$ cat config.mk
export PLATFORM = ihp-sg13g2
export DESIGN_NAME = video_timing_gen
export DESIGN_NICKNAME = d
export VERILOG_FILES = /design/src/rtl/video_timing_gen.sv
export SDC_FILE = /design/constraint.sdc
export NUM_CORES = 1
export LEC_CHECK = 0
export BUFFER_PORTS_ARGS = -buffer_cell sg13g2_buf_2
export CORE_MARGIN = 20
export CORE_UTILIZATION = 50
export CTS_CLUSTER_DIAMETER = 100
export DETAILED_ROUTE_END_ITERATION = 16
export PLACE_DENSITY = 0.82
export SLEW_MARGIN = 20
export SYNTH_ARGS = -nofsm -noshare
export SYNTH_HDL_FRONTEND = slang
export SYNTH_SLANG_ARGS = --single-unit
$ cat constraint.sdc
create_clock -name clk_pixel -period 1.6 [get_ports clk_pixel]
set_input_delay 0.08 -clock clk_pixel [delete_from_list [all_inputs] [get_ports clk_pixel]]
set_output_delay 0.08 -clock clk_pixel [all_outputs]
set_load 0.005 [all_outputs]
$ cat src/rtl/video_timing_gen.sv
// Raster timing generator and pixel-stream sequencer for a VGA-style encoder.
// Optional colour-bar source is built only when VIDEO_TEST_PATTERN_EN is defined.
module video_timing_gen #(
  parameter int          H_ACTIVE      = 640,
  parameter int          H_FP          = 16,
  parameter int          H_SYNC        = 96,
  parameter int          H_BP          = 48,
  parameter int          V_ACTIVE      = 480,
  parameter int          V_FP          = 10,
  parameter int          V_SYNC        = 2,
  parameter int          V_BP          = 33,
  parameter logic        HSYNC_POL     = 1'b0,
  parameter logic        VSYNC_POL     = 1'b0,
  parameter logic [23:0] UNDERFLOW_RGB = 24'hFF00FF
) (
  input  logic        clk_pixel,
  input  logic        reset_i,
  input  logic [23:0] pix_data_i,
  input  logic        pix_valid_i,
  output logic        pix_ready_o,
  input  logic        test_pattern_i,
  output logic        vga_hsync_o,
  output logic        vga_vsync_o,
  output logic        vga_blank_o,
  output logic [7:0]  vga_r_o,
  output logic [7:0]  vga_g_o,
  output logic [7:0]  vga_b_o,
  output logic        frame_start_o,
  output logic        vblank_o,
  output logic        underflow_o,
  output logic [15:0] underflow_cnt_o
);

  localparam int H_TOTAL = H_ACTIVE + H_FP + H_SYNC + H_BP;
  localparam int V_TOTAL = V_ACTIVE + V_FP + V_SYNC + V_BP;
  localparam int HW = $clog2(H_TOTAL);
  localparam int VW = $clog2(V_TOTAL);

  localparam logic [HW-1:0] H_ACT  = HW'(H_ACTIVE);
  localparam logic [HW-1:0] H_SS   = HW'(H_ACTIVE + H_FP);
  localparam logic [HW-1:0] H_SE   = HW'(H_ACTIVE + H_FP + H_SYNC);
  localparam logic [HW-1:0] H_LAST = HW'(H_TOTAL - 1);
  localparam logic [VW-1:0] V_ACT  = VW'(V_ACTIVE);
  localparam logic [VW-1:0] V_SS   = VW'(V_ACTIVE + V_FP);
  localparam logic [VW-1:0] V_SE   = VW'(V_ACTIVE + V_FP + V_SYNC);
  localparam logic [VW-1:0] V_LAST = VW'(V_TOTAL - 1);

  logic [HW-1:0] h_q, h_d;
  logic [VW-1:0] v_q, v_d;

  logic          hsync_q, vsync_q, blank_q;
  logic [23:0]   rgb_q, rgb_d;
  logic          fs_q, vb_q, uf_q;
  logic [15:0]   ucnt_q, ucnt_d;

  logic          active_c, hs_act_c, vs_act_c;
  logic          pat_c, under_c;

  // Raster position: h wraps every line and carries into v
  always_comb begin
    h_d = h_q + 1'b1;
    v_d = v_q;
    if (h_q == H_LAST) begin
      h_d = '0;
      v_d = (v_q == V_LAST) ? '0 : v_q + 1'b1;
    end
  end

  assign active_c = (h_q < H_ACT) && (v_q < V_ACT);
  assign hs_act_c = (h_q >= H_SS) && (h_q < H_SE);
  assign vs_act_c = (v_q >= V_SS) && (v_q < V_SE);

`ifdef VIDEO_TEST_PATTERN_EN
  logic [2:0] bar_c;
  assign pat_c = test_pattern_i;
  assign bar_c = 3'((int'(h_q) * 8) / H_ACTIVE);
`else
  logic unused_tp;
  assign pat_c     = 1'b0;
  assign unused_tp = test_pattern_i;
`endif

  // Pixel source select: stream, underflow fill, colour bars or black
  always_comb begin
    rgb_d   = '0;
    under_c = 1'b0;
    if (active_c) begin
      if (pat_c) begin
`ifdef VIDEO_TEST_PATTERN_EN
        rgb_d = {{8{bar_c[2]}}, {8{bar_c[1]}}, {8{bar_c[0]}}};
`endif
      end else if (pix_valid_i) begin
        rgb_d = pix_data_i;
      end else begin
        rgb_d   = UNDERFLOW_RGB;
        under_c = 1'b1;
      end
    end
  end

  assign pix_ready_o = active_c & ~pat_c;

  // Underflow pixel count saturates rather than wrapping
  always_comb begin
    ucnt_d = ucnt_q;
    if (under_c && (ucnt_q != 16'hFFFF)) ucnt_d = ucnt_q + 16'd1;
  end

  // Counter state
  always_ff @(posedge clk_pixel or posedge reset_i) begin
    if (reset_i) begin
      h_q <= '0;
      v_q <= '0;
    end else begin
      h_q <= h_d;
      v_q <= v_d;
    end
  end

  // Output registers: all sampled from the same (h,v) for encoder alignment
  always_ff @(posedge clk_pixel or posedge reset_i) begin
    if (reset_i) begin
      hsync_q <= ~HSYNC_POL;
      vsync_q <= ~VSYNC_POL;
      blank_q <= 1'b1;
      rgb_q   <= '0;
      fs_q    <= 1'b0;
      vb_q    <= 1'b0;
      uf_q    <= 1'b0;
      ucnt_q  <= '0;
    end else begin
      hsync_q <= hs_act_c ? HSYNC_POL : ~HSYNC_POL;
      vsync_q <= vs_act_c ? VSYNC_POL : ~VSYNC_POL;
      blank_q <= ~active_c;
      rgb_q   <= rgb_d;
      fs_q    <= (h_q == '0) && (v_q == '0);
      vb_q    <= (v_q >= V_ACT);
      uf_q    <= uf_q | under_c;
      ucnt_q  <= ucnt_d;
    end
  end

  assign vga_hsync_o     = hsync_q;
  assign vga_vsync_o     = vsync_q;
  assign vga_blank_o     = blank_q;
  assign vga_r_o         = rgb_q[23:16];
  assign vga_g_o         = rgb_q[15:8];
  assign vga_b_o         = rgb_q[7:0];
  assign frame_start_o   = fs_q;
  assign vblank_o        = vb_q;
  assign underflow_o     = uf_q;
  assign underflow_cnt_o = ucnt_q;

endmodule
# --- Word-level counts from Yosys, hierarchy flattened ---
# Cells that the tools add are included.
op_classes:
  addsub: 3
  mul: 0
  div: 0
  n_lt_le_gt_ge: 7
  n_eq_ne: 3
  shift: 0
  muxes: 8
  n_bitwise: 2
  n_reduce_logical: 7
op_table:
  columns: ["op", "count"]
  rows:
  - ["$mux 24", 2]
  - ["$add 10x1->10 const B", 2]
  - ["$eq 10x10->1 const B", 2]
  - ["$ge 10x9->1 const B", 2]
  - ["$logic_not 10->1", 2]
  - ["$lt 10x10->1 const B", 2]
  - ["$lt 10x9->1 const B", 2]
  - ["$mux 10", 2]
  - ["$add 16x1->16 const B", 1]
  - ["$ne 16x16->1 const B", 1]
  - ["$ge 10x10->1 const B", 1]
  - ["$logic_and 1x1->1", 5]
  - ["$mux 1", 4]
  - ["$not 1->1", 1]
  - ["$or 1x1->1", 1]
word_totals:
  regBits: 66
  latchBits: 0
  ramBits: 0
  mem_bits_ro: 0
  in_bits: 28
  out_inout_bits: 47
  elab_cells: 40
  mem_count: 0

# --- Logic depth before layout (Yosys ltp) ---
# Gate-level depths: netlist of the first run.
logic_depth:
  depth_word: 4
  ltp_mapped: 7
  ltp_nobuf: 5

# --- Least setup slack after synthesis of the first run ---
# Ideal clock, no wire load.
synth_path:
  kind: "reg2reg"
  startpoint: "register h_q[8]"
  endpoint: "register ucnt_q[2], in the netlist underflow_cnt_o[2]"
  setup_time_ns: 0.123
  arrival_time_ns: 1.010
  t_required_ns: 1.477
  setup_slack_ns: 0.467
  stages_incl_launch_ff: 8
  path_buffers: 2
  period_less_slack_ns: 1.133
  path_cell_list: "dfrbpq_1 -> buf_8 -> o21ai_1 -> nand4_1 -> a21oi_2 -> buf_8 -> nand3_1 -> xnor2_1"
synth_between:
  elab_chain_cells: 4
synth_lines:
  columns: ["element", "line", "source"]
  rows:
  - ["start, declared", "48", "logic [HW-1:0] h_q, h_d;"]
  - ["start signal, assigned", "112", "h_q <= '0;"]
  - ["start signal, assigned", "115", "h_q <= h_d;"]
  - ["$lt 10x10->1", "69", "assign active_c = (h_q < H_ACT) && (v_q < V_ACT);"]
  - ["$logic_and 1x1->1", "69", null]
  - ["$mux 1", "87", "if (active_c) begin"]
  - ["$logic_and 1x1->1", "106", "if (under_c && (ucnt_q != 16'hFFFF)) ucnt_d = ucnt_q + 16'd1;"]
  - ["end signal, assigned", "139", "ucnt_q <= ucnt_d;"]
  - ["end, declared", "54", "logic [15:0] ucnt_q, ucnt_d;"]
# No other way between the ends.
# A chain may end at the register's enable or synchronous reset.

# --- Final worst setup path of the first run ---
layout_path:
  startpoint: "register v_q[5]"
  endpoint: "register rgb_q[1]"
layout_between:
  elab_chain_cells: 3
layout_lines:
  columns: ["element", "line", "source"]
  rows:
  - ["start, declared", "49", "logic [VW-1:0] v_q, v_d;"]
  - ["start signal, assigned", "116", "v_q <= v_d;"]
  - ["$lt 10x9->1", "69", null]
  - ["$logic_and 1x1->1", "69", null]
  - ["$mux 24", "87", null]
  - ["via rgb_d[1]", "52", "logic [23:0] rgb_q, rgb_d;"]
  - ["end signal, assigned", "135", "rgb_q <= rgb_d;"]
  - ["end, declared", "52", null]
# The timed path passes the listed nets, and every way through them passes these cells.

==> results of run 1 <==
-- where the power goes --
part           internal [W]  switching [W]
Clock              0.000778       0.000494
Combinational      0.000156       0.000110
Sequential          0.00233      0.0000807
Total               0.00326       0.000685
-- synthesized netlist by cell type (all sizes together) --
cell    instances  area (sq um)
or2             1          9.07
inv            25           136
and4            6          90.7
or4             1          14.5
dfrbpq         66          3230
buf             9           107
nand2b          2          18.1
nand3          17           154
nand2          19           138
a22oi           1          10.8
nor3            5          45.4
nor2            5          36.3
xor2            4          58.1
and3            3          38.1
a21o            3          38.1
mux2            2          36.3
and2           12           109
nor4            6          76.2
nand3b          1          12.7
a21oi          22           205
o21ai           7          63.5
xnor2          21           305
nand4          11           120
nor2b           4          36.3
-- layout make-up --
| class | instances | area, sq um |
|---|---|---|
| clock buffer | 17 | 392 |
| inverter | 25 | 136 |
| timing repair buffer | 120 | 1230 |
| sequential | 66 | 3230 |
| fill | 397 | 2800 |
| multi-input combinational | 153 | 1610 |
| clock inverter | 14 | 76.2 |
-- cells by family after synthesis --
group,count (synthesis),synth area share (%)
XOR/XNOR,25,7.13
AND/OR/NAND/NOR,93,17.6
multiplexers,2,0.713
buffers and inverters,34,4.78
AO/OA/AOI/OAI,33,6.24
flip-flops,66,63.5
-- timing repair --
| action | CTS | global route |
|---|---|---|
| setup endpoints to repair | 0 | 1 |
| setup buffers | 0 | 4 |
| hold buffers | 25 | 0 |
| endpoints found under the hold margin | 24 | 0 |
-- worst paths after layout --
path | from | to | slack (ns) | depth (start not counted)
hold reg to reg | h_q[3] | h_q[3] | 0.29 | 1
max in group asynchronous | reset_i | rgb_q[21] | 0.99 | 4
setup reg to reg | v_q[5] | rgb_q[1] | 0.10 | 6
min in group clk_pixel | pix_data_i[8] | rgb_q[8] | 0.28 | 3
hold / removal | reset_i | underflow_cnt_o[5] | 0.09 | 2
setup / recovery | v_q[5] | rgb_q[1] | 0.10 | 6
-- critical path, cell delays in order (launching register included) --
cell	delay, ns
dfrbpq_1	0.26
nand4_1	0.25
nand3_1	0.18
buf_1	0.11
buf_1	0.14
a21oi_1	0.06
dlygate4sd3_1	0.39
-- per-layer routing --
layer | share of wire (%) | track usage [%]
Metal2 | 61 | 22.0
Metal3 | 37 | 9.69
Metal4 | 1.6 | 0
Metal5 | 0 | 0
-- sequential cells by signal, indices dropped and copies added (netlist names) --
register         flops
vga_vsync_o          1
frame_start_o        1
v_q                 10
underflow_cnt_o     16
rgb_q               24
vga_hsync_o          1
vblank_o             1
h_q                 10
underflow_o          1
vga_blank_o          1
-- stage by stage --
stage,instances,total power (W)
2_1_floorplan,253,0.00250
3_3_place_gp,335,0.00263
3_5_place_dp,335,0.00265
4_1_cts,391,0.00394
5_1_grt,395,0.00406
6_report,395,0.00395
==> results_dict.tcl, run 1 <==
set metrics [dict create \
    cts_sinks 66 \
    dp.final_hpwl_mm 6.97 \
    post_synth_instance_area_sq_mm 0.00509 \
    yosysUniqueCellTypes 30 \
    worstMarginPinSlew_ns 0.289 \
    violations "max-fanout violations" \
    nets 411 \
    required_ns 1.81 \
    first_iter_violations 148 \
    p_leak_nw 232 \
    drcViolationCount 0 \
    detail-route-antenna-nets 0 \
    worstPathArrival_ns 1.71 \
    metal3_length_mm 4.07 \
    synth_seq_cells 66 \
    tns_ns 0 \
    antenna_found_initial 0 \
    skew_ns 0.00459 \
    path_clk_slew_ns 0.03 \
    metal2_length_mm 6.64 \
    synth_nets 281 \
    setup_viol 0 \
    vias 2295 \
    initial_core_util_pct 53.7 \
    core-area_sq_mm 0.00948 \
    grt_use_total_pct 7.52 \
    endpoint_kind "flip-flop" \
    worst_hold_slack_ns 0.0916 \
    die-area_sq_mm 0.0199 \
    routed_wl_mm 10.9 \
    clk_latency_ns 0.33 \
    firstDrtPassIters 4 \
    htreeDepth 4 \
    critPathKind "flip-flop to flip-flop" \
    first_global_vias 2249 \
    synth_cells 253 \
    yosysWarnings 1 \
    post-route-util_pct 70.5 \
    drv_fanout 1 \
    layout_commonest_cell "buf_2" \
    max_slew_margin_pct 88.5 \
    die_y_microns 141 \
    vdd_drop_max_uv 8040 \
    status "finished, violations left" \
    grt_pass1_wl_mm 16.1 \
    synth_seq_area_share_pct 63.5 \
    start_kind "flip-flop" \
    placed_area_sq_mm 0.00578 \
    clock_path_buffers 2 \
    maxSlewViolCount 0 \
    critPathMaxFanout 7 \
    area_delta_synth_final_pct 31.3 \
    tap_cells 0 \
    placement.io_buffers 73 \
    vias_per_cell 5.81 \
    power.density_mw_per_mm2 590 \
    metal4_length_microns 177 \
    numCtsBuffers 17 \
    drv_cap 0 \
    cts_tree "built" \
    ios 75 \
    dpl_worst_slack_ns 0.207 \
    min_path_type "primary input to async pin" \
    wire_per_inst_microns 27.6 \
    postLayoutCellArea_sq_mm 0.00668 \
    grt_overflow_total 0 \
    place.gp.congestion 0.562 \
    layout_common_cells "74 x buf_2, 66 x dfrbpq_1, 39 x inv_1" \
    hold_viol_final 0 \
    drive_gt1_share_pct 24.1 \
    rows 25 \
    root_buffer "buf_4" \
    die_x_microns 141 \
    diodes 0 \
    clock.fmax_mhz 667 \
    syn_avg_cell_area_sq_um 20.1 \
    fin_crit_ns 1.50 \
    cts_resized 0 \
    grt_max_degree 17 \
    period_share_pct 93.6 \
    setup_slack_ns 0.102 \
]
Note: power is estimated with default switching activity, not from simulation.
==> inputs of run 2 (changes only) <==
GPL_ROUTABILITY_DRIVEN = 0   (was unset)
SKIP_CTS_REPAIR_TIMING = 1   (was unset)
clock period = 1.9 ns   (was 1.6 ns; I/O delays follow)
==> results_dict.tcl, run 2 (synthesis results as in run 1) <==
set metrics [dict create \
    drv_cap 0 \
    path_clk_slew_ns 0.03 \
    routed_wl_mm 10.3 \
    setup_viol 0 \
    first_iter_violations 151 \
    vias 2246 \
    critPathSlowestCell "dlygate4sd3_1" \
    cts_tree "built" \
    postLayoutCellArea_sq_mm 0.00665 \
    root_buffer "buf_4" \
    register_area_sq_mm 0.00323 \
    rsz0062_at_grt "no" \
    layout_common_cells "73 x buf_2, 66 x dfrbpq_1, 39 x inv_1" \
    path_buf_inv 3 \
    htreeDepth 4 \
    skew_ns 0.00791 \
    clock_path_buffers 2 \
    critical_path.max_stage_delay_ns 0.41 \
    largest_reg_flops 24 \
    violations "max-fanout violations" \
    wire_per_inst_microns 26.5 \
    die_y_microns 141 \
    period_share_pct 89.7 \
    worstMarginPinSlew_ns 0.356 \
    die_x_microns 141 \
    ios 75 \
    grt_use_total_pct 6.29 \
    first_global_vias 2036 \
    max_slew_margin_pct 85.8 \
    nets 406 \
    placed_area_sq_mm 0.00577 \
    vias_per_cell 5.76 \
    clk_latency_ns 0.33 \
    maxSlewViolCount 0 \
    metal3_length_mm 3.99 \
    min_path_type "primary input to async pin" \
    initial_core_util_pct 53.7 \
    worst_hold_slack_ns 0.142 \
    vdd_drop_max_uv 3100 \
    multi_input_area_sq_mm 0.00161 \
    tns_ns 0 \
    maxUsedRoutingLayer "Metal4" \
    status "finished, violations left" \
    cp_cell_sequence "nand4_1 > nand3_1 > buf_1 > buf_1 > a21oi_1 > dlygate4sd3_1" \
    dp.final_hpwl_mm 6.87 \
    antenna_found_initial 0 \
    critPathMaxFanout 8 \
    tap_cells 0 \
    worstPathArrival_ns 1.91 \
    rows 25 \
    cp_common_cell "buf_1" \
    fin_crit_ns 1.70 \
    p_leak_nw 236 \
    cts_sinks 66 \
    firstDrtPassIters 4 \
    p_total_w 0.00330 \
    start_kind "flip-flop" \
    required_ns 2.11 \
    drv_fanout 1 \
    detail-route-antenna-nets 0 \
    grt_pass1_wl_mm 13.8 \
    cp_top_family "buffers and inverters" \
    drive_gt1_share_pct 24.1 \
    core-area_sq_mm 0.00948 \
    numCtsBuffers 17 \
    endpoint_kind "flip-flop" \
    area_delta_synth_final_pct 30.5 \
    critPathKind "flip-flop to flip-flop" \
    clock.fmax_mhz 587 \
    power.density_mw_per_mm2 497 \
    metal2_length_mm 6.08 \
    hold_viol_final 0 \
    layout_commonest_cell "buf_2" \
    largest-register "rgb_q" \
    placement.io_buffers 73 \
    metal4_length_microns 245 \
    drcViolationCount 0 \
    diodes 0 \
    num-fill-cells 380 \
    grt_overflow_total 0 \
    die-area_sq_mm 0.0199 \
    grt_max_degree 17 \
]
==> run 2: cell count changes in the layout (fill, tap and decap cells not counted), sizes merged <==
cell  delta
buf      -5
==> run 2: worst paths after layout <==
| path | slack, ns | depth (start not counted) | startpoint | endpoint |
|---|---|---|---|---|
| max | 0.20 | 6 | v_q[5] | rgb_q[3] |
| min | 0.14 | 2 | reset_i | vga_hsync_o |
| max reg2reg | 0.20 | 6 | v_q[5] | rgb_q[3] |
| min reg2reg | 0.30 | 1 | underflow_cnt_o[10] | underflow_cnt_o[10] |
| max in group asynchronous | 1.21 | 4 | reset_i | rgb_q[7] |
| min in group clk_pixel | 0.30 | 1 | underflow_cnt_o[10] | underflow_cnt_o[10] |
==> run 2: metrics by stage <==
step,util [%],worst slack [ns],std cells
4_1_cts,65.8,0.365,365
6_report,70.1,0.196,390
3_3_place_gp,60.9,0.504,334
3_5_place_dp,60.9,0.449,334
5_1_grt,70.1,0.0614,390
2_1_floorplan,-,0.443,253
==> run 2: power by group <==
part	internal, W	switching [W]
registers	0.00196	0.0000621
clock network	0.000655	0.000406
logic	0.000131	0.0000904
==> run 2: per-layer routing <==
layer	up-vias	track usage (%)
Metal3	45	9.41
Metal2	1025	16.7
Metal1	1176	-
Metal4	0	0
Metal5	-	0
==> run 2: final cells by class <==
type                       count  share of cell area, %
sequential                    66                   48.6
timing repair buffer         115                   18.0
clock buffer                  17                   5.90
clock inverter                14                   1.15
inverter                      25                   2.05
multi-input combinational    153                   24.3
==> inputs of run 3 (changes only) <==
SKIP_LAST_GASP = 1   (was unset)
clock period = 2.03 ns   (was 1.9 ns; I/O delays follow)
==> results_dict.tcl, run 3 (synthesis results as in run 1) <==
set metrics [dict create \
    status "finished, violations left" \
    violations "max-fanout violations" \
    grt_max_degree 17 \
    vias 2236 \
    die-area_sq_mm 0.0199 \
    root_buffer "buf_4" \
    rsz0062_at_grt "no" \
    core-area_sq_mm 0.00948 \
    worstPathArrival_ns 1.72 \
    critPathKind "flip-flop to flip-flop" \
    vias_per_cell 5.73 \
    cp_top_family "simple AND/OR/NAND/NOR gates" \
    fin_crit_ns 1.50 \
    largest-register "rgb_q" \
    placement.io_buffers 73 \
    path_clk_slew_ns 0.03 \
    drive_gt1_share_pct 24.1 \
    maxUsedRoutingLayer "Metal4" \
    routed_wl_mm 10.4 \
    nets 406 \
    tap_cells 0 \
    clock.fmax_mhz 665 \
    critPathSlowestCell "nand4_1" \
    cts_tree "built" \
    drcViolationCount 0 \
    metal4_length_microns 456 \
    numCtsBuffers 17 \
    clock_path_buffers 2 \
    cts_sinks 66 \
    grt_pass1_wl_mm 13.6 \
    placed_area_sq_mm 0.00577 \
    htreeDepth 4 \
    area_delta_synth_final_pct 30.5 \
    p_leak_nw 236 \
    cp_common_cell "nand4_1" \
    first_global_vias 2092 \
    power_frac_seq_pct 61.3 \
    skew_ns 0.00605 \
    layout_commonest_cell "buf_2" \
    endpoint_kind "flip-flop" \
    postLayoutCellArea_sq_mm 0.00665 \
    path_buf_inv 1 \
    metal2_length_mm 5.96 \
    metal3_length_mm 3.95 \
    p_sw_w 0.000517 \
    grt_overflow_total 0 \
    hold_viol_final 0 \
    layout_common_cells "73 x buf_2, 66 x dfrbpq_1, 39 x inv_1" \
    worstMarginPinSlew_ns 0.363 \
    swShare_pct 16.7 \
    ios 75 \
    die_y_microns 141 \
    wire_per_inst_microns 26.6 \
    setup_viol 0 \
    internal-power_w 0.00257 \
    tns_ns 0 \
    critPathMaxFanout 8 \
    min_path_type "primary input to async pin" \
    diodes 0 \
    maxSlewViolCount 0 \
    dp.final_hpwl_mm 6.67 \
    clk_latency_ns 0.33 \
    die_x_microns 141 \
    grt_use_total_pct 6.29 \
    power.density_mw_per_mm2 465 \
    start_kind "flip-flop" \
    period_share_pct 74.1 \
    drv_cap 0 \
    max_slew_margin_pct 85.5 \
    clkPwrFrac_pct 32.0 \
    detail-route-antenna-nets 0 \
    rows 25 \
    pwr-share-comb_pct 6.7 \
    initial_core_util_pct 53.7 \
    vdd_drop_max_uv 3650 \
    firstDrtPassIters 4 \
    antenna_found_initial 0 \
    drv_fanout 1 \
    largest_reg_flops 24 \
    first_iter_violations 245 \
    critical_path.max_stage_delay_ns 0.28 \
    cp_cell_sequence "o21ai_1 > nand4_1 > a21oi_2 > buf_1 > nand4_1 > xnor2_1" \
    required_ns 2.24 \
]
## run 3: cell counts in the layout (fill, tap and decap cells not counted)
No cell type changed its count.
## run 3: cell type report
cell class	instances	area (sq um)
sequential	66	3230
inverter	25	136
timing repair buffer	115	1190
fill	377	2830
multi-input combinational	153	1610
clock inverter	14	76.2
clock buffer	17	392
## run 3: layer usage
layer | up-vias | global-route usage [%]
Metal4 | 0 | 0
Metal3 | 63 | 9.05
Metal1 | 1170 | -
Metal2 | 1003 | 17.2
Metal5 | - | 0
## run 3: final timing paths
path	start	to	slack, ns	cells after the start
worst max-delay path	h_q[7]	underflow_cnt_o[3]	0.53	6
worst min-delay path	reset_i	rgb_q[7]	0.09	2
worst max register to register	h_q[7]	underflow_cnt_o[3]	0.53	6
worst min register to register	h_q[3]	h_q[3]	0.30	1
max in group asynchronous	reset_i	h_q[3]	1.40	4
min in group clk_pixel	pix_data_i[9]	rgb_q[9]	0.30	3
## run 3: power by group through the flow
stage | Combinational [W] | Clock [W] | Sequential, W
4_1_cts | 0.000177 | 0.000998 | 0.00189
3_5_place_dp | 0.000176 | 0 | 0.00191
5_1_grt | 0.000228 | 0.00105 | 0.00190
3_3_place_gp | 0.000170 | 0 | 0.00190
2_1_floorplan | 0.0000716 | 0 | 0.00190
6_report | 0.000207 | 0.000988 | 0.00189
## run 3: stage by stage
step | setup slack (ns) | total power, W | hold slack (ns) | instances | util (%)
2_1_floorplan | 0.566 | 0.00197 | 0.188 | 253 | -
3_3_place_gp | 0.612 | 0.00207 | 0.252 | 334 | 60.9
3_5_place_dp | 0.546 | 0.00209 | 0.255 | 334 | 60.9
4_1_cts | 0.535 | 0.00307 | -0.0957 | 365 | 65.8
5_1_grt | 0.361 | 0.00318 | 0.0882 | 390 | 70.1
6_report | 0.526 | 0.00309 | 0.0927 | 390 | 70.1
